This run uses the IHP SG13G2 PDK with a modified .lib file. The gates' delay, capacitance and power values were changed, so the results differ from those of the original IHP SG13G2. The other PDK files (.lef, .gds, wire RC) are unchanged.

File: src/rtl/dlx_dbg_pkg.sv
// rtl/dlx_dbg_pkg.sv - command, state and halt-cause encodings for the DLX run controller
package dlx_dbg_pkg;

   localparam logic [1:0] OP_NOP  = 2'b00;
   localparam logic [1:0] OP_RUN  = 2'b01;
   localparam logic [1:0] OP_STEP = 2'b10;
   localparam logic [1:0] OP_HALT = 2'b11;

   typedef logic [1:0] run_state_t;
   localparam run_state_t ST_HALTED   = 2'd0;
   localparam run_state_t ST_RUNNING  = 2'd1;
   localparam run_state_t ST_STEPPING = 2'd2;

   localparam logic [1:0] CAUSE_RESET  = 2'b00;
   localparam logic [1:0] CAUSE_BUDGET = 2'b01;
   localparam logic [1:0] CAUSE_HOST   = 2'b10;
   localparam logic [1:0] CAUSE_BREAK  = 2'b11;

   // Host halt outranks a breakpoint, which outranks budget expiry.
   function automatic logic [1:0] pick_cause(input logic host, input logic brk);
      if (host)
         return CAUSE_HOST;
      else if (brk)
         return CAUSE_BREAK;
      else
         return CAUSE_BUDGET;
   endfunction

endpackage

File: src/rtl/run_budget_counter.sv
// rtl/run_budget_counter.sv - loadable down-counter of remaining enabled cycles
module run_budget_counter #(
   parameter int CNT_W = 32
) (
   input  logic             clk,
   input  logic             rst,
   input  logic             load,
   input  logic [CNT_W-1:0] load_val,
   input  logic             load_unlim,
   input  logic             dec,
   output logic             expire
);

   logic [CNT_W-1:0] remaining;
   logic             unlimited;

   always_ff @(posedge clk) begin
      if (rst) begin
         remaining <= '0;
         unlimited <= 1'b0;
      end else if (load) begin
         remaining <= load_val;
         unlimited <= load_unlim;
      end else if (dec && !unlimited && remaining != '0) begin
         remaining <= remaining - CNT_W'(1);
      end
   end

   assign expire = dec & ~unlimited & (remaining == CNT_W'(1));

endmodule

File: src/rtl/cpu_run_controller.sv
// rtl/cpu_run_controller.sv - run/step/halt clock-enable sequencer for the DLX CPU
// Optional breakpoint support is built when DLX_BREAKPOINT_EN is defined.
module cpu_run_controller
   import dlx_dbg_pkg::*;
#(
   parameter int CNT_W = 32
) (
   input  logic             clk,
   input  logic             rst,
   input  logic             cmd_valid,
   output logic             cmd_ready,
   input  logic [1:0]       cmd_op,
   input  logic [CNT_W-1:0] cmd_arg,
   output logic             cpu_en,
   output logic             halted,
   output logic             done,
   output logic [1:0]       halt_cause,
   output logic [CNT_W-1:0] cycle_count,
`ifdef DLX_BREAKPOINT_EN
   input  logic [31:0]      bp_addr,
   input  logic             bp_valid,
`endif
   input  logic [31:0]      pc
);

   run_state_t       state;
   logic             en_q;
   logic             accept;
   logic             start_run;
   logic             start_step;
   logic             host_halt;
   logic             expire;
   logic             bp_hit;
   logic [CNT_W-1:0] load_val;

   assign cmd_ready  = (state == ST_HALTED) | (cmd_op == OP_HALT);
   assign accept     = cmd_valid & cmd_ready;
   assign start_run  = accept & (state == ST_HALTED) & (cmd_op == OP_RUN);
   assign start_step = accept & (state == ST_HALTED) & (cmd_op == OP_STEP);
   assign host_halt  = accept & (state != ST_HALTED) & (cmd_op == OP_HALT);
   assign halted     = (state == ST_HALTED);

   // A zero STEP count still advances one cycle; a zero RUN budget means unlimited.
   assign load_val = (start_step && cmd_arg == '0) ? CNT_W'(1) : cmd_arg;

`ifdef DLX_BREAKPOINT_EN
   logic skip_bp;

   assign bp_hit = (state == ST_RUNNING) & bp_valid & (pc == bp_addr) & ~skip_bp;

   // Lets a resumed RUN execute the instruction it stopped on.
   always_ff @(posedge clk) begin
      if (rst)
         skip_bp <= 1'b0;
      else if (start_run)
         skip_bp <= 1'b1;
      else if (cpu_en)
         skip_bp <= 1'b0;
   end
`else
   logic unused_pc;

   assign bp_hit    = 1'b0;
   assign unused_pc = ^pc;
`endif

   assign cpu_en = en_q & ~bp_hit;

   run_budget_counter #(.CNT_W(CNT_W)) u_budget (
      .clk        (clk),
      .rst        (rst),
      .load       (start_run | start_step),
      .load_val   (load_val),
      .load_unlim (start_run & (cmd_arg == '0)),
      .dec        (cpu_en),
      .expire     (expire)
   );

   always_ff @(posedge clk) begin
      if (rst) begin
         state       <= ST_HALTED;
         en_q        <= 1'b0;
         done        <= 1'b0;
         halt_cause  <= CAUSE_RESET;
         cycle_count <= '0;
      end else begin
         done <= 1'b0;
         if (cpu_en)
            cycle_count <= cycle_count + CNT_W'(1);
         if (state == ST_HALTED) begin
            if (start_run) begin
               state <= ST_RUNNING;
               en_q  <= 1'b1;
            end else if (start_step) begin
               state <= ST_STEPPING;
               en_q  <= 1'b1;
            end
         end else if (host_halt | bp_hit | expire) begin
            state      <= ST_HALTED;
            en_q       <= 1'b0;
            done       <= 1'b1;
            halt_cause <= pick_cause(host_halt, bp_hit);
         end
      end
   end

endmodule

File: config.mk
export PLATFORM = ihp-sg13g2
export DESIGN_NAME = cpu_run_controller
export DESIGN_NICKNAME = d
export VERILOG_FILES = /design/src/rtl/dlx_dbg_pkg.sv /design/src/rtl/run_budget_counter.sv /design/src/rtl/cpu_run_controller.sv
export SDC_FILE = /design/constraint.sdc
export NUM_CORES = 1
export LEC_CHECK = 0
export BUFFER_PORTS_ARGS = -buffer_cell sg13g2_buf_2
export CORE_MARGIN = 17
export CORE_UTILIZATION = 35
export CTS_CLUSTER_DIAMETER = 80
export DETAILED_ROUTE_END_ITERATION = 16
export LIB_FILES = /design/modified/sg13g2_stdcell_typ_1p20V_25C.lib
export PLACE_DENSITY = 0.59
export SYNTH_ARGS = -nofsm -noshare
export SYNTH_HDL_FRONTEND = slang
export SYNTH_HIERARCHICAL = 1
export SYNTH_SLANG_ARGS = --single-unit
File: constraint.sdc
create_clock -name clk -period 2.53 [get_ports clk]
set_input_delay 0.253 -clock clk [delete_from_list [all_inputs] [get_ports clk]]
set_output_delay 0.253 -clock clk [all_outputs]
set_load 0.05 [all_outputs]
File: ihp-sg13g2_excerpts/config.mk
# From ihp-sg13g2/config.mk (excerpt)
# The design's config.mk overrides what is set with ?=.
export DONT_USE_CELLS += \
sg13g2_lgcp_1 \
sg13g2_sighold \
sg13g2_slgcp_1 \
sg13g2_dfrbp_2
export IO_PLACER_V ?= Metal2
export IO_PLACER_H ?= Metal3
export MIN_ROUTING_LAYER    ?= Metal2
export MAX_ROUTING_LAYER    ?= Metal5
File: ihp-sg13g2_excerpts/tech.lef
# From ihp-sg13g2/lef/sg13g2_tech.lef (excerpt)
LAYER Metal2
  TYPE ROUTING ;
  DIRECTION VERTICAL ;
  PITCH 0.48 ;
  WIDTH 0.20 ;
END Metal2
LAYER Metal3
  TYPE ROUTING ;
  DIRECTION HORIZONTAL ;
  PITCH 0.42 ;
  WIDTH 0.20 ;
END Metal3
LAYER Metal4
  TYPE ROUTING ;
  DIRECTION VERTICAL ;
  PITCH 0.48 ;
  WIDTH 0.20 ;
END Metal4
LAYER Metal5
  TYPE ROUTING ;
  DIRECTION HORIZONTAL ;
  PITCH 0.42 ;
  WIDTH 0.20 ;
END Metal5
# From ihp-sg13g2/lef/sg13g2_stdcell.lef (excerpt)
SITE CoreSite
  CLASS CORE ;
  SIZE 0.48 BY 3.78 ;
END CoreSite
File: ihp-sg13g2_excerpts/setRC.tcl
# From ihp-sg13g2/setRC.tcl (excerpt)
# kohm/um and pF/um, for estimates until the routed wires are extracted.
set_layer_rc -layer Metal2 -resistance 2.53519E-03 -capacitance 1.69121E-04
set_layer_rc -layer Metal3 -resistance 1.54329E-03 -capacitance 1.82832E-04
set_layer_rc -layer Metal4 -resistance 6.31424E-04 -capacitance 1.66454E-04
set_layer_rc -layer Metal5 -resistance 6.84051E-04 -capacitance 8.57431E-05
set_wire_rc -signal -resistance 2.07259E-03 -capacitance 1.73072E-04
set_wire_rc -clock -resistance 2.48603E-03 -capacitance 1.44812E-04
File: ihp-sg13g2_excerpts/modified/cells.lib
/* modified .lib: these are not the original PDK's values */
/* Excerpt of the modified library that the flow read. Cells: for some kinds of gate, the type with
   the most instances after synthesis of the first run. It also covers part of the worst setup path
   after layout of the first run. Delay tables are given for some arcs of that path, cut to the rows
   and columns near its slews and loads. Where several tables fit an arc's edges, the slowest sets
   its delay; tables that set no delay on this path are left out. Further tables are examples, with
   their first few index points only. Other cells, attributes and tables are omitted. */
/* /design/modified/sg13g2_stdcell_typ_1p20V_25C.lib (modified) */
library (sg13g2_stdcell_typ_1p20V_25C) {
  delay_model : table_lookup;
  capacitive_load_unit (1,pf);
  leakage_power_unit : "1pW";
  time_unit : "1ns";
  voltage_unit : "1V";
  nom_voltage : 1.2;
  power_lut_template (POWER_7x7ds1) {
    variable_1 : input_transition_time;
    variable_2 : total_output_net_capacitance;
  }
  lu_table_template (TIMING_DELAY_7x7ds1) {
    variable_1 : input_net_transition;
    variable_2 : total_output_net_capacitance;
  }
  power_lut_template (passive_POWER_7x1ds1) {
    variable_1 : input_transition_time;
  }
  cell (sg13g2_a21oi_1) {
    area : 9.072;
    cell_leakage_power : 60.6728;
    pin (Y) {
      direction : "output";
      function : "!((A1*A2)+B1)";
      internal_power () {
        related_pin : "B1";
        rise_power (POWER_7x7ds1) {
          index_1 ("0.0186, 0.0966");
          index_2 ("0.001, 0.0234");
          values ( \
            "0.00132287, 0.00158681", \
            "0.0012878, 0.00144001" \
          );
        }
      }
    }
    pin (A1) {
      direction : "input";
      capacitance : 0.00394824;
    }
    pin (A2) {
      direction : "input";
      capacitance : 0.00399483;
    }
    pin (B1) {
      direction : "input";
      capacitance : 0.00377056;
    }
  }
  cell (sg13g2_a221oi_1) {
    area : 14.5152;
    pin (Y) {
      direction : "output";
      function : "!((A1*A2)+(B1*B2)+C1)";
      timing () {
        related_pin : "B1";
        timing_sense : negative_unate;
        timing_type : combinational;
        when : "(A1 * !A2 * B2 * !C1)";
        cell_rise (TIMING_DELAY_7x7ds1) {
          index_1 ("0.0186, 0.0966");
          index_2 ("0.001, 0.0234");
          values ( \
            "0.102116, 0.316968", \
            "0.130652, 0.348767" \
          );
        }
      }
    }
    pin (A1) {
      direction : "input";
      capacitance : 0.00388618;
    }
    pin (A2) {
      direction : "input";
      capacitance : 0.00393324;
    }
    pin (B1) {
      direction : "input";
      capacitance : 0.00383113;
    }
    pin (B2) {
      direction : "input";
      capacitance : 0.00395697;
    }
    pin (C1) {
      direction : "input";
      capacitance : 0.00374123;
    }
  }
  cell (sg13g2_and2_1) {
    area : 9.072;
    cell_leakage_power : 85.3182;
    pin (X) {
      direction : "output";
      function : "(A*B)";
      timing () {
        related_pin : "A";
        timing_sense : positive_unate;
        timing_type : combinational;
        cell_rise (TIMING_DELAY_7x7ds1) {
          index_1 ("0.0186, 0.0966, 0.174");
          index_2 ("0.001, 0.0234");
          values ( \
            "0.0490601, 0.0999607", \
            "0.0728805, 0.124501", \
            "0.0885121, 0.140744" \
          );
        }
      }
    }
    pin (A) {
      direction : "input";
      capacitance : 0.00383927;
    }
    pin (B) {
      direction : "input";
      capacitance : 0.00382954;
    }
  }
  cell (sg13g2_buf_1) {
    area : 7.2576;
    cell_leakage_power : 65.087;
    pin (X) {
      direction : "output";
      function : "A";
      timing () {
        related_pin : "A";
        timing_sense : positive_unate;
        timing_type : combinational;
        cell_rise (TIMING_DELAY_7x7ds1) {
          index_1 ("0.0186, 0.0966");
          index_2 ("0.001, 0.0234");
          values ( \
            "0.053677, 0.12454", \
            "0.0896122, 0.161166" \
          );
        }
      }
    }
    pin (A) {
      direction : "input";
      capacitance : 0.0027387;
    }
  }
  cell (sg13g2_dfrbpq_1) {
    area : 48.9888;
    cell_leakage_power : 403.308;
    pin (Q) {
      direction : "output";
      function : "IQ";
      timing () {
        related_pin : "CLK";
        timing_sense : non_unate;
        timing_type : rising_edge;
        cell_fall (TIMING_DELAY_7x7ds1) {
          index_1 ("0.0186, 0.0966");
          index_2 ("0.001, 0.0234, 0.039");
          values ( \
            "0.199028, 0.269762, 0.314413", \
            "0.247543, 0.31844, 0.363268" \
          );
        }
      }
    }
    pin (CLK) {
      direction : "input";
      capacitance : 0.00296356;
      internal_power () {
        rise_power (passive_POWER_7x1ds1) {
          index_1 ("0.0186, 0.0966");
          values ( \
            "0.0101631, 0.00980766" \
          );
        }
      }
    }
    pin (D) {
      direction : "input";
      capacitance : 0.00151899;
    }
    pin (RESET_B) {
      direction : "input";
      capacitance : 0.00544273;
    }
    ff (IQ,IQN) {
      clear : "RESET_B'";
      clocked_on : "CLK";
      next_state : "D";
    }
  }
  cell (sg13g2_inv_1) {
    area : 5.4432;
    cell_leakage_power : 52.9227;
    pin (Y) {
      direction : "output";
      function : "!(A)";
      timing () {
        related_pin : "A";
        timing_sense : negative_unate;
        timing_type : combinational;
        cell_rise (TIMING_DELAY_7x7ds1) {
          index_1 ("0.0186, 0.0966, 0.174");
          index_2 ("0.001, 0.0234");
          values ( \
            "0.0207703, 0.0857459", \
            "0.0402317, 0.128653", \
            "0.0499539, 0.16264" \
          );
        }
      }
    }
    pin (A) {
      direction : "input";
      capacitance : 0.00318287;
    }
  }
  cell (sg13g2_mux2_1) {
    area : 18.144;
    cell_leakage_power : 123.169;
    pin (X) {
      direction : "output";
      function : "(!S*A0)+(S*A1)";
      timing () {
        related_pin : "A0";
        timing_sense : positive_unate;
        timing_type : combinational;
        cell_rise (TIMING_DELAY_7x7ds1) {
          index_1 ("0.0186, 0.0966, 0.174");
          index_2 ("0.001, 0.0234");
          values ( \
            "0.0528785, 0.100146", \
            "0.0766482, 0.124138", \
            "0.0928234, 0.140911" \
          );
        }
      }
    }
    pin (A0) {
      direction : "input";
      capacitance : 0.00369813;
    }
    pin (A1) {
      direction : "input";
      capacitance : 0.00383653;
    }
    pin (S) {
      direction : "input";
      capacitance : 0.00671691;
    }
  }
  cell (sg13g2_nand2_1) {
    area : 7.2576;
    cell_leakage_power : 49.5598;
    pin (Y) {
      direction : "output";
      function : "!(A*B)";
    }
    pin (A) {
      direction : "input";
      capacitance : 0.00372285;
    }
    pin (B) {
      direction : "input";
      capacitance : 0.00384177;
    }
  }
  cell (sg13g2_nand4_1) {
    area : 10.8864;
    pin (Y) {
      direction : "output";
      function : "!(A*B*C*D)";
      timing () {
        related_pin : "D";
        timing_sense : negative_unate;
        timing_type : combinational;
        cell_fall (TIMING_DELAY_7x7ds1) {
          index_1 ("0.174, 0.3294, 0.6408");
          index_2 ("0.001, 0.0234, 0.039, 0.0648");
          values ( \
            "0.163185, 0.404332, 0.56358, 0.825284", \
            "0.196712, 0.456679, 0.619931, 0.883562", \
            "0.242048, 0.544866, 0.719305, 0.994242" \
          );
        }
      }
    }
    pin (A) {
      direction : "input";
      capacitance : 0.00370363;
    }
    pin (B) {
      direction : "input";
      capacitance : 0.00388334;
    }
    pin (C) {
      direction : "input";
      capacitance : 0.0039075;
    }
    pin (D) {
      direction : "input";
      capacitance : 0.00386915;
    }
  }
  cell (sg13g2_nor2_1) {
    area : 7.2576;
    cell_leakage_power : 53.9003;
    pin (Y) {
      direction : "output";
      function : "!(A+B)";
      internal_power () {
        related_pin : "B";
        rise_power (POWER_7x7ds1) {
          index_1 ("0.0186, 0.0966, 0.174");
          index_2 ("0.001, 0.0234");
          values ( \
            "0.00191086, 0.00226826", \
            "0.0018395, 0.00205158", \
            "0.00197131, 0.00203266" \
          );
        }
      }
    }
    pin (A) {
      direction : "input";
      capacitance : 0.00297987;
    }
    pin (B) {
      direction : "input";
      capacitance : 0.00286068;
    }
  }
  cell (sg13g2_nor3_1) {
    area : 9.072;
    pin (Y) {
      direction : "output";
      function : "!(A+B+C)";
      timing () {
        related_pin : "B";
        timing_sense : negative_unate;
        timing_type : combinational;
        cell_fall (TIMING_DELAY_7x7ds1) {
          index_1 ("0.0966, 0.174");
          index_2 ("0.001, 0.0234");
          values ( \
            "0.0660811, 0.146864", \
            "0.0849493, 0.188859" \
          );
        }
      }
    }
    pin (A) {
      direction : "input";
      capacitance : 0.00295076;
    }
    pin (B) {
      direction : "input";
      capacitance : 0.00296181;
    }
    pin (C) {
      direction : "input";
      capacitance : 0.00284078;
    }
  }
  cell (sg13g2_o21ai_1) {
    area : 9.072;
    cell_leakage_power : 105.111;
    pin (Y) {
      direction : "output";
      function : "!((A1+A2)*B1)";
      timing () {
        related_pin : "A1";
        timing_sense : negative_unate;
        timing_type : combinational;
        cell_rise (TIMING_DELAY_7x7ds1) {
          index_1 ("0.0186, 0.0966, 0.174");
          index_2 ("0.001, 0.0234");
          values ( \
            "0.0521364, 0.174429", \
            "0.0743717, 0.199705", \
            "0.0888295, 0.221337" \
          );
        }
      }
    }
    pin (A1) {
      direction : "input";
      capacitance : 0.00367499;
    }
    pin (A2) {
      direction : "input";
      capacitance : 0.00364125;
    }
    pin (B1) {
      direction : "input";
      capacitance : 0.0034985;
    }
  }
  cell (sg13g2_or2_1) {
    area : 9.072;
    cell_leakage_power : 78.1286;
    pin (X) {
      direction : "output";
      function : "(A+B)";
    }
    pin (A) {
      direction : "input";
      capacitance : 0.00244406;
    }
    pin (B) {
      direction : "input";
      capacitance : 0.00227415;
    }
  }
  cell (sg13g2_or4_1) {
    area : 14.5152;
    pin (X) {
      direction : "output";
      function : "(A+B+C+D)";
      timing () {
        related_pin : "A";
        timing_sense : positive_unate;
        timing_type : combinational;
        cell_fall (TIMING_DELAY_7x7ds1) {
          index_1 ("0.0966, 0.174, 0.3294");
          index_2 ("0.0234, 0.039");
          values ( \
            "0.383304, 0.436785", \
            "0.408283, 0.461313", \
            "0.447105, 0.50106" \
          );
        }
      }
    }
    pin (A) {
      direction : "input";
      capacitance : 0.00256197;
    }
    pin (B) {
      direction : "input";
      capacitance : 0.00247218;
    }
    pin (C) {
      direction : "input";
      capacitance : 0.00243975;
    }
    pin (D) {
      direction : "input";
      capacitance : 0.00235847;
    }
  }
  cell (sg13g2_tiehi) {
    area : 7.2576;
    cell_leakage_power : 25.5491;
    pin (L_HI) {
      direction : "output";
      function : "1";
    }
  }
  cell (sg13g2_xnor2_1) {
    area : 14.5152;
    cell_leakage_power : 144.128;
    pin (Y) {
      direction : "output";
      function : "!(A^B)";
      timing () {
        related_pin : "A";
        timing_sense : non_unate;
        timing_type : combinational;
        cell_rise (TIMING_DELAY_7x7ds1) {
          index_1 ("0.0186, 0.0966");
          index_2 ("0.001, 0.0234, 0.039");
          values ( \
            "0.0375333, 0.128626, 0.190679", \
            "0.0565371, 0.150822, 0.213127" \
          );
        }
      }
    }
    pin (A) {
      direction : "input";
      capacitance : 0.00747698;
    }
    pin (B) {
      direction : "input";
      capacitance : 0.00676745;
    }
  }
}
(results with the modified .lib)
## Yosys cells after proc, flatten, opt, wreduce, memory -nomap -nowiden

Index checks and enable logic that the tools add are counted.

| operators by class | value |
|---|---|
| add/sub/neg operators | 2 |
| equality and inequality tests | 5 |
| mux-type cells | 13 |
| bitwise operators | 14 |
| reductions and logical operators | 13 |

Operator list:

| operator | count |
|---|---|
| 2-to-1 mux 32 bit | 3 |
| adder 32 x 1 -> 32 bit, second input constant | 1 |
| equality test 32 x 1 -> 1 bit, second input constant | 1 |
| zero test 32 bit | 1 |
| nonzero test 32 bit | 1 |
| subtractor 32 x 1 -> 32 bit, second input constant | 1 |
| 2-to-1 mux 2 bit | 5 |
| bitwise AND 1 bit | 9 |
| nonzero test 2 bit | 3 |
| 2-to-1 mux 1 bit | 5 |
| equality test 2 bit, second input constant | 2 |
| AND reduction 2 bit | 2 |
| logical AND 1 bit | 3 |
| inequality test 3 x 1 -> 1 bit, second input constant | 1 |
| OR 1 bit | 3 |
| equality test 2 x 1 -> 1 bit, second input constant | 1 |
| zero test 2 bit | 1 |
| inverter 1 bit | 2 |
| OR reduction 2 bit | 1 |
| zero test 1 bit | 1 |

| word-level totals | value |
|---|---|
| bits in registers | 71 |
| bits of input ports | 69 |
| output and inout port bits | 38 |
| word-level logic and storage cells | 54 |

## Longest topological paths before layout

Gate-level depths: netlist of the first run.

| logic depth | value |
|---|---|
| word-level depth | 8 |
| depth in mapped cells | 11 |

## Cells and area by module

Netlist of the first run, hierarchy kept.

Modules (own cells, without submodules):

| module | instances | cells each | area an instance (um2) | seq. area each (um2) |
|---|---|---|---|---|
| cpu_run_controller | 1 | 232 | 3797.5 | 1861.6 |
| run_budget_counter | 1 | 230 | 3532.6 | 1616.6 |

## Worst setup path after synthesis of the first run

No wires, ideal clock.

| timing path | value |
|---|---|
| kind | register -> register |
| start point | reg en_q |
| end point | reg u_budget.remaining[27] |
| library setup time | 0.163 ns |
| arrival | 1.840 ns |
| data required time | 2.367 ns |
| path slack | 0.527 ns |
| stages on the path, launching flop included | 7 |
| buffers on the path | 0 |
| path through | dfrbpq_1 -> nand2b_2 -> nor3_2 -> nand4_1 -> or3_1 -> a221oi_1 -> nor3_1 |

| between the ends | value |
|---|---|
| cells in the longest elaborated chain, start to end | 3 |

Ends and longest elaborated chain:

| item | line | text |
|---|---|---|
| start, declared | cpu_run_controller.sv:27 | `logic en_q;` |
| start signal, assigned | cpu_run_controller.sv:82 | `en_q <= 1'b0;` |
| start signal, assigned | cpu_run_controller.sv:93 | `en_q <= 1'b1;` |
| start signal, assigned | cpu_run_controller.sv:96 | `en_q <= 1'b1;` |
| logical AND 1 bit (2 in a row) | run_budget_counter.sv:24 | `end else if (dec && !unlimited && remaining != '0) begin` |
| nonzero test 2 bit (no line) | n/a |  |
| end signal, assigned | run_budget_counter.sv:22 | `remaining <= load_val;` |
| end signal, assigned | run_budget_counter.sv:25 | `remaining <= remaining - CNT_W'(1);` |
| end, declared | run_budget_counter.sv:14 | `logic [CNT_W-1:0] remaining;` |

Every way passes these cells.
A chain may end at the register's enable or synchronous reset.

## Worst setup path after layout of the first run

| timing path | value |
|---|---|
| start point | reg u_budget.remaining[0] |
| end point | reg u_budget.remaining[27] |

| between the ends | value |
|---|---|
| cells in the longest elaborated chain, start to end | 3 |
| elaborated cells between the ends (all ways) | 6 |

Ends and longest elaborated chain:

| item | line |
|---|---|
| subtractor 32 x 1 -> 32 bit or nonzero test 32 bit (tied branches) | run_budget_counter.sv:25, run_budget_counter.sv:24 |
| 2-to-1 mux 32 bit or logical AND 1 bit (tied branches) | run_budget_counter.sv:24 |
| 2-to-1 mux 32 bit or nonzero test 2 bit (tied branches) | n/a |

Parallel ways exist; a longest one is shown, timed or not. The select of a mux whose other input is x is not followed.

## Use of the excerpt's cells after synthesis of the first run

Cells by type:

| cell type | count | total area (um2) |
|---|---|---|
| dfrbpq_1 | 71 | 3478.2 |
| nor2_1 | 50 | 362.9 |
| a21oi_1 | 38 | 344.7 |
| o21ai_1 | 38 | 344.7 |
| nand2_1 | 29 | 210.5 |
| nor3_1 | 27 | 244.9 |
| inv_1 | 18 | 98.0 |
| xnor2_1 | 16 | 232.2 |
| mux2_1 | 15 | 272.2 |
| nand4_1 | 14 | 152.4 |
| buf_1 | 14 | 101.6 |
| and2_1 | 11 | 99.8 |
| or2_1 | 9 | 81.6 |
| or4_1 | 6 | 87.1 |
| a221oi_1 | 3 | 43.5 |
| tiehi | 2 | 14.5 |
| types not in the excerpt (17) | 101 | 1161.1 |
| total | 462 | 7330.1 |

## Slew, load and delay along the final worst setup path of the first run

With extracted wires. A load is pins plus wire; the timer also models wire resistance, so a delay can differ from the table's value at that load.

| launch | value |
|---|---|
| kind | register -> register |
| launch clock arrival | 0.3361 ns |

Arcs:

| cell type | timing arc | edge in and out | wire delay to the input (ns) | input transition (ns) | load (pF) | cell delay (ns) | arrival at the output (ns) |
|---|---|---|---|---|---|---|---|
| dfrbpq_1 | CLK to Q | rise to fall | 0.0000 | 0.0318 | 0.0252 | 0.2828 | 0.6188 |
| or4_1 | A to X | fall to fall | 0.0004 | 0.1070 | 0.0242 | 0.3893 | 1.0086 |
| nor3_2 | C to Y | fall to rise | 0.0003 | 0.1362 | 0.0306 | 0.2616 | 1.2705 |
| nand4_1 | D to Y | rise to fall | 0.0005 | 0.2710 | 0.0279 | 0.4832 | 1.7543 |
| or3_1 | C to X | fall to fall | 0.0004 | 0.4864 | 0.0059 | 0.3094 | 2.0640 |
| a221oi_1 | B1 to Y | fall to rise | 0.0001 | 0.0684 | 0.0044 | 0.1528 | 2.2170 |
| nor3_1 | B to Y | rise to fall | 0.0000 | 0.1350 | 0.0033 | 0.0850 | 2.3020 |

| end of the path | value |
|---|---|
| arrival | 2.3020 ns |
| data required time | 2.7287 ns |
| path slack | 0.4266 ns |

(results with the modified .lib)
==> Implementation_results.wiki, run 1 <==
{| class="wikitable"
! Metric !! Value
|-
| Result of the run || finished with violations
|-
| Violated checks || max-fanout violations
|-
| Remaining DRCs || 0
|-
| Cell row count || 37
|-
| First-pass GRT wire length || 24.20 mm
|-
| Worst min path class || input pin to flip-flop
|-
| Total area of sequential cells || 3478 um^2
|-
| Setup violation total in the final timing report || 0
|-
| Slowest stage cell on the critical path || sg13g2_nand4_1
|-
| RSZ-0062 raised after global routing || false
|-
| Cell count after synthesis || ~460
|-
| Clock tree buffer depth || 2
|-
| Worst Path Class, Setup || flip-flop to flip-flop
|-
| Final-stage net count || 707
|-
| Top-level I/O count || 107
|-
| Crit-path max FO || 6
|-
| Post-synthesis average cell area || 15.87 um^2
|-
| Layout Area Growth over Synthesis || 28.44%
|-
| Number of antenna violations at the first check in global routing || 0
|-
| Routed via count || roughly 3700
|-
| Critical-path cell list || or4_1 > nor3_2 > nand4_1 > or3_1 > a221oi_1 > nor3_1
|-
| Int Power || 2.203 mW
|-
| Fillcell total || around 1200
|-
| Clock latency of the later-clocked register in the worst-skew pair || 0.37 ns
|-
| Flop and latch count out of synthesis || 71
|-
| Sw Share || 22.74%
|-
| Clock buffer count from CTS || 17
|-
| # Post-CTS Setup Buffers || 0
|-
| Avg Vias per Cell || 5.788
|-
| Critical path origin || u_budget/remaining[0]
|-
| Sw Pwr || 0.6486 mW
|-
| N_taps || 0
|-
| Crit Reg-Reg Endpoint || u_budget/remaining[27]
|-
| Cell at the root of the clock tree || sg13g2_buf_8
|-
| Timing endpoint of the critical path || u_budget/remaining[27]
|-
| Count of routing violations after the opening detailed-route iteration || 207
|-
| FF-to-FF Start || u_budget/remaining[0]
|-
| Fraction of power consumed by the clock network || a little under 40%
|-
| Die area || 31940 um^2
|-
| Detailed placement HPWL || 12.16 mm
|-
| Hold violation total from the final report || 0
|-
| CP Launch Type || flip-flop
|-
| Area of combinational cells with multiple inputs || 3582 um^2
|-
| Reg2reg setup slack || 0.43 ns
|-
| Synthesis warning total || 4
|-
| Finished Layout Cells || 645
|-
| Sum of internal, switching and leakage power || approximately 2.9 mW
|-
| DRT Metal2 WL || 7.591 mm
|-
| Average routed wire per standard cell || 23.54 um
|-
| First-pass detailed-route iteration total || 4
|-
| Metal4 routed WL || 412 um
|-
| Pins over their fanout limit || 1
|-
| Maximum single-stage delay on the critical path || 0.48 ns
|-
| Vert. Die Dim || 178.7 um
|-
| Number of library cell types mapped by synthesis || 33
|-
| Proportion of power drawn by combinational gates || around 8.4%
|-
| Via count of the first global-routing pass || about 3900
|-
| Depth of the worst register-to-register path || 6
|-
| TritonCTS clock tree || built
|-
| Areal power density over the cells || 302.9 nW/um^2
|-
| Post-synthesis sequential area ratio || 47.45%
|-
| Worst slew margin relative to its limit || about four fifths
|-
| Wire length reported by the detailed router || around 15 mm
|-
| Clock-pin slew on the worst setup and hold paths || roughly 0.030 ns
|-
| Tmin final || 2.103 ns
|-
| Required @ worst endpoint || 2.73 ns
|-
| Part of the total power dissipated in sequential elements || 52.4%
|-
| Total count of max-transition violations in the final report || 0
|-
| # H-tree levels || 4
|-
| Hold_buf cts || 0
|-
| Highest achievable clock rate || 475.4 MHz
|-
| TNS Setup || 0 ns
|-
| WL Metal3 || slightly above 7 mm
|-
| Number of instances resized during post-cts repair || 0
|-
| Final clock period utilization by the worst path || 83.14%
|-
| Initial standard-cell utilization of the core || 36.40%
|-
| Total overflow reported by the global router || 0
|-
| Pin count of the biggest net entering global routing || 17
|-
| Weighted congestion reported at the end of routability-driven placement || 0.4963
|-
| Number of cells after detailed placement || 619
|-
| Number of nets with antenna violations after routing || 0
|-
| Post-synthesis cell area || ~7300 um^2
|-
| Data arrival, critical path || 2.30 ns
|-
| Commonest non-fill, non-tap cells in the layout || sg13g2_buf_2, sg13g2_dfrbpq_1, sg13g2_tiehi
|-
| Core region area || 20140 um^2
|-
| Fraction of final layout cells with drive strength greater than 1 || 16.12%
|-
| Leading cell type in the layout, fill and taps excluded || sg13g2_buf_2
|-
| Width of the die || 178.7 um
|-
| Worst setup skew after layout || 0.03168 ns
|-
| Max VDD drop || 7.590 mV
|-
| P_leak || between 300 and 400 nW
|-
| Capturing element type of the critical path || flip-flop
|-
| Max Cap Violations || 0
|-
| Actual transition at the worst max-transition pin || between 0.4 and 0.5 ns
|-
| Count of inserted antenna diode cells || 0
|-
| Port-buffer cells || 74
|-
| Commonest register cell after synthesis || sg13g2_dfrbpq_1
|-
| Global routing usage summed across all routing layers || 6.670%
|-
| CTS sink count || 71
|}
## cell families (layout without fill, tap and decap cells)
| logic type | Yosys count | count (layout) | share of synthesized area, % |
|---|---|---|---|
| buf+inv | 37 | 151 | 3.490 |
| flops | 71 | 71 | 47.45 |
| mux | 15 | 15 | 3.713 |
| simple gates | 223 | 223 | 28.52 |
| xor+xnor | 26 | 26 | 5.149 |
| compound gates | 88 | 88 | 11.48 |
| other cells | 2 | 71 | 0.1980 |
## area by class of cell
cell class,count,share of cell area (%)
multi-input combinational,352,38.04
sequential,71,36.94
inverter,18,1.041
timing repair buffer,107,9.674
clock buffer,26,8.826
tie,71,5.473
## worst min-delay path by stage
stage / startpoint / endpoint / depth (start not counted)
5_1_grt: cmd_arg[31] / u_budget/remaining[31] / 3
2_1_floorplan: rst / u_budget/remaining[0] / 1
3_5_place_dp: state[1] / state[1] / 2
6_report: cmd_arg[31] / u_budget/remaining[31] / 3
4_1_cts: cmd_arg[23] / u_budget/remaining[23] / 3
3_3_place_gp: state[1] / state[1] / 2
## through the flow
stage                     hold WS (ns)  setup slack (ns)  utilization (%)  cell area (um^2)
final                          0.09547            0.4266            46.75              9415
after global routing           0.04951            0.2033            46.75              9415
after CTS                      0.08157            0.4438            46.75              9415
after detailed placement        0.3813            0.4683            42.62              8584
after global placement          0.3769            0.5038            42.62              8584
after floorplan                 0.3283            0.5274                -              7831
## power groups by stage
stage,clock network [mW],registers [mW],logic (mW)
after floorplan,0,1.51,0.158
after global placement,0,1.51,0.234
after detailed placement,0,1.51,0.237
after CTS,1.14,1.49,0.239
after global routing,1.20,1.50,0.273
final,1.12,1.49,0.241
## metal layers
layer   track usage (%)  share of wire, %  vias up
Metal5                0                 0        -
Metal2            16.10                50     1670
Metal3            11.10                47       78
Metal4                0               2.7        0
Metal1                -                 -     1985
## sequential cells by signal, summed over array words and instances (netlist names)
signal,count
cycle_count,32
done,1
en_q,1
halt_cause,2
state,2
u_budget/remaining,32
u_budget/unlimited,1
## worst max-delay path, delay by kind of cell, from the launching register on
kind | cells | cell delay [ns]
flops | 1 | 0.28
simple gates | 5 | 1.53
compound gates | 1 | 0.15
## cell usage after synthesis (all sizes together), types with 5 or more instances
cell    number  area share, %
dfrbpq      71             47
nor2        50            5.0
a21oi       38            4.7
o21ai       38            4.7
nand2       29            2.9
nor3        28            3.6
nor4        27            4.2
buf         19            2.2
inv         18            1.3
xnor2       16            3.2
mux2        15            3.7
nand4       14            2.1
nor2b       14            1.7
and2        11            1.4
nand3       11            1.4
or2         10            1.3
xor2        10            2.0
or3          8            1.4
a21o         6            1.0
or4          6            1.2
and4         5           0.99
Power figures use the tool's default switching activity.
==> run 2: changes to the inputs <==
ABC_AREA = 1   (was default)
PLACE_DENSITY = 0.61   (was 0.59)
clock period = 1.8 ns   (was 2.53 ns; I/O delays follow)
(results with the modified .lib)
==> run 2 against run 1 <==
Against the previous run:
- the run still ends with max-fanout violations unresolved
- core utilization up 1.1 points
- wire length increased by 6.5%
- sequential share of layout area shrank 2.4 points
- clock skew shrank 0.026 ns
- critical path depth rose by 4
- combinational power rose by 130%
- clock power increased by 45%
- count of clock-buffer cells in the layout increased by 6
- via count is 11% higher
- cell area increased by 7.5%
- critical endpoint is now cycle_count[28]
- largest power group unchanged
==> Implementation_results.wiki, run 2 <==
{| class="wikitable"
! Metric !! Value
|-
| Max Cap Violations || 0 (unchanged)
|-
| Number of nets with antenna violations after routing || 0 (unchanged)
|-
| Detailed placement HPWL || 12.56 mm (was 12.16 mm)
|-
| Fraction of final layout cells with drive strength greater than 1 || 20.97% (was 16.12%)
|-
| Post-synthesis sequential area ratio || 45.53% (was 47.45%)
|-
| Port-buffer cells || 74 (unchanged)
|-
| Routed via count || 4161 (was 3733)
|-
| Highest achievable clock rate || 587.0 MHz (was 475.4 MHz)
|-
| Setup violation total in the final timing report || 0 (unchanged)
|-
| Count of routing violations after the opening detailed-route iteration || 259 (was 207)
|-
| Worst min path class || input pin to flip-flop (unchanged)
|-
| Via count of the first global-routing pass || 4188 (was 3851)
|-
| Hold violation total from the final report || 0 (unchanged)
|-
| Depth of the worst register-to-register path || 10 (was 6)
|-
| Final non-filler cell area || 10120 um^2 (was 9415 um^2)
|-
| Capturing element type of the critical path || flip-flop (unchanged)
|-
| Worst Hold Launch || cmd_arg[6] (was cmd_arg[31])
|-
| Final clock period utilization by the worst path || 94.64% (was 83.14%)
|-
| Pins over their fanout limit || 1 (unchanged)
|-
| Cell at the root of the clock tree || sg13g2_buf_8 (unchanged)
|-
| Total count of max-transition violations in the final report || 0 (unchanged)
|-
| Critical path origin || cycle_count[0] (was u_budget/remaining[0])
|-
| Top post-synthesis cells by area || sg13g2_dfrbpq_1, sg13g2_o21ai_1, sg13g2_inv_1, sg13g2_nor2_1, sg13g2_a21oi_1 (was sg13g2_dfrbpq_1, sg13g2_nor2_1, sg13g2_a21oi_1, sg13g2_o21ai_1, sg13g2_nor4_1)
|-
| Timing endpoint of the critical path || cycle_count[28] (was u_budget/remaining[27])
|-
| Worst setup skew after layout || 0.005268 ns (was 0.03168 ns)
|-
| Commonest register cell after synthesis || sg13g2_dfrbpq_1 (unchanged)
|-
| Number of antenna violations at the first check in global routing || 0 (unchanged)
|-
| Reg2reg setup slack || 0.1 ns (was 0.43 ns)
|-
| Wire length reported by the detailed router || 16.17 mm (was 15.18 mm)
|-
| Post-synthesis cell area || 7639 um^2 (was 7330 um^2)
|-
| Initial standard-cell utilization of the core || 36.09% (was 36.40%)
|-
| Clock-pin slew on the worst setup and hold paths || 0.03 ns (about the same)
|-
| Hold slack final || 0.07096 ns (was 0.09547 ns)
|-
| FF-to-FF Start || cycle_count[0] (was u_budget/remaining[0])
|-
| Crit-path max FO || 7 (was 6)
|-
| Remaining DRCs || 0 (unchanged)
|-
| Cell count after synthesis || 566 (was 462)
|-
| Most numerous cell types in the synthesized netlist || sg13g2_inv_1, sg13g2_o21ai_1, sg13g2_dfrbpq_1, sg13g2_nor2_1, sg13g2_a21oi_1 (was sg13g2_dfrbpq_1, sg13g2_nor2_1, sg13g2_a21oi_1, sg13g2_o21ai_1, sg13g2_nand2_1)
|-
| Data arrival, critical path || 1.90 ns (was 2.30 ns)
|-
| Worst Path Class, Setup || flip-flop to flip-flop (unchanged)
|-
| Tmin final || 1.704 ns (was 2.103 ns)
|-
| Post-Place Cell Area || 8979 um^2 (was 8584 um^2)
|-
| CTS sink count || 71 (unchanged)
|-
| Sum of internal, switching and leakage power || 4.277 mW (was 2.852 mW)
|-
| Top cell type's share of synthesized area || 45.53% (was 47.45%)
|-
| Die area || 33030 um^2 (was 31940 um^2)
|-
| Required @ worst endpoint || 2.00 ns (was 2.73 ns)
|-
| Top-level I/O count || 107 (unchanged)
|-
| Area leader, netlist || sg13g2_dfrbpq_1 (unchanged)
|-
| Library cell with the highest instance count after synthesis || sg13g2_inv_1 (was sg13g2_dfrbpq_1)
|-
| First-pass GRT wire length || 25.61 mm (was 24.20 mm)
|-
| Worst slew margin relative to its limit || 83.35% (was 80.60%)
|-
| Global routing usage summed across all routing layers || 6.669% (was 6.670%)
|-
| Core region area || 21170 um^2 (was 20140 um^2)
|-
| Final-stage net count || 843 (was 707)
|-
| Clock buffer count from CTS || 17 (unchanged)
|-
| Vert. Die Dim || 181.7 um (was 178.7 um)
|-
| TNS Setup || 0 ns (unchanged)
|-
| Setup slack after placement || 0.007196 ns (was 0.4683 ns)
|-
| Synthesis warning total || 4 (unchanged)
|-
| Layout Area Growth over Synthesis || 32.47% (was 28.44%)
|-
| Total overflow reported by the global router || 0 (unchanged)
|-
| Crit Reg-Reg Endpoint || cycle_count[28] (was u_budget/remaining[27])
|-
| Violated checks || max-fanout violations (unchanged)
|-
| Number of cells after detailed placement || 734 (was 619)
|-
| Number of library cell types mapped by synthesis || 32 (was 33)
|-
| Post-synthesis average cell area || 13.50 um^2 (was 15.87 um^2)
|-
| # H-tree levels || 4 (unchanged)
|-
| RSZ-0062 raised after global routing || true (was false)
|-
| Clock tree buffer depth || 2 (unchanged)
|-
| Weighted congestion reported at the end of routability-driven placement || 0.4898 (was 0.4963)
|-
| Share of the core filled with cells || 47.81% (was 46.75%)
|-
| Flop and latch count out of synthesis || 71 (unchanged)
|-
| First-pass detailed-route iteration total || 4 (unchanged)
|-
| N_taps || 0 (unchanged)
|-
| Hold_buf cts || 0 (unchanged)
|-
| Cell row count || 38 (was 37)
|-
| CP Launch Type || flip-flop (unchanged)
|-
| Count of inserted antenna diode cells || 0 (unchanged)
|-
| Average routed wire per standard cell || 20.54 um (was 23.54 um)
|-
| Result of the run || finished with violations (unchanged)
|-
| Clock latency of the later-clocked register in the worst-skew pair || 0.35 ns (was 0.37 ns)
|-
| Pin count of the biggest net entering global routing || 17 (unchanged)
|-
| Avg Vias per Cell || 5.287 (was 5.788)
|-
| Finished Layout Cells || 787 (was 645)
|-
| Final worst-path setup slack || 0.09646 ns (was 0.4266 ns)
|-
| TritonCTS clock tree || built (unchanged)
|-
| Largest registers ranked by flip-flop count || cycle_count: 32 flops, u_budget/remaining: 32 flops (unchanged)
|-
| Actual transition at the worst max-transition pin || 0.4176 ns (was 0.4864 ns)
|-
| P_leak || 355.3 nW (was 344.1 nW)
|-
| Commonest non-fill, non-tap cells in the layout || sg13g2_inv_1, sg13g2_o21ai_1, sg13g2_buf_2 (was sg13g2_buf_2, sg13g2_dfrbpq_1, sg13g2_tiehi)
|-
| Max VDD drop || 3.075 mV (was 7.590 mV)
|-
| Width of the die || 181.7 um (was 178.7 um)
|-
| Areal power density over the cells || 422.6 nW/um^2 (was 302.9 nW/um^2)
|}
-- run 2: changes by cell type in the layout (fill, tap and decap cells not counted), moves of 12 or more --
cell	previous run	this run
sg13g2_nor2_1	50	64
sg13g2_mux2_1	15	1
sg13g2_o21ai_1	38	100
sg13g2_xnor2_1	16	4
sg13g2_nor2_2	0	14
sg13g2_nor4_1	26	11
sg13g2_inv_1	18	100
sg13g2_buf_1	33	54
-- run 2: what timing repair did --
| action | in CTS | in global routing |
|---|---|---|
| gates resized for setup | 3 | 31 |
| setup buffers | 0 | 21 |
| setup endpoints to repair | 6 | 38 |
| hold endpoints to repair | 0 | 0 |
| pin swaps | 0 | 12 |
-- run 2: how the worst min path moves through the flow --
stage / to / slack, ns / depth (start not counted)
after detailed placement: u_budget/remaining[27] / 0.37 / 2
after floorplan: u_budget/remaining[17] / 0.24 / 1
after global routing: u_budget/remaining[6] / 0.05 / 3
final: u_budget/remaining[6] / 0.07 / 3
after CTS: u_budget/remaining[20] / 0.05 / 2
after global placement: u_budget/remaining[27] / 0.36 / 2
-- run 2: kinds of logic after synthesis --
logic type,after synthesis,share of synthesized area (%)
xor gates and xnor gates,7,1.330
other,2,0.1900
buffers and inverters,125,10.02
and+or+nand+nor,222,26.22
DFF,71,45.53
muxes,1,0.2375
AOI/OAI and AO/OA,138,16.46
-- run 2: per-layer routing --
layer   share of wire, %  routed length (um)  vias up  track usage, %
Metal4               1.7                 267        0               0
Metal1                 -                   -     2263               -
Metal5                 0                   0        -               0
Metal3                43                6957       65           10.54
Metal2                55                8941     1833           16.86
-- run 2: final cells by class --
type / count / area (um^2)
multi-input cells: 368 / 3458
flip-flops and latches: 71 / 3491
clock buffers: 32 / 874.5
tie cells: 71 / 515.3
repair buffers: 137 / 1178
inverters: 108 / 602.4
fillers: 1323 / 11050
-- run 2: where the power goes --
group | switching [mW] | total, mW | internal (mW)
logic | 0.389 | 0.550 | 0.161
clock network | 0.649 | 1.62 | 0.972
registers | 0.0441 | 2.11 | 2.06
-- run 2: critical path, stage by stage (launching register included) --
cell and delay (ns):
sg13g2_dfrbpq_2 0.27, sg13g2_and3_2 0.13, sg13g2_and4_2 0.15, sg13g2_and4_2 0.16
sg13g2_and4_2 0.17, sg13g2_and4_2 0.18, sg13g2_and4_2 0.16, sg13g2_and3_2 0.13
sg13g2_inv_2 0.04, sg13g2_o21ai_1 0.06, sg13g2_nor2b_1 0.11
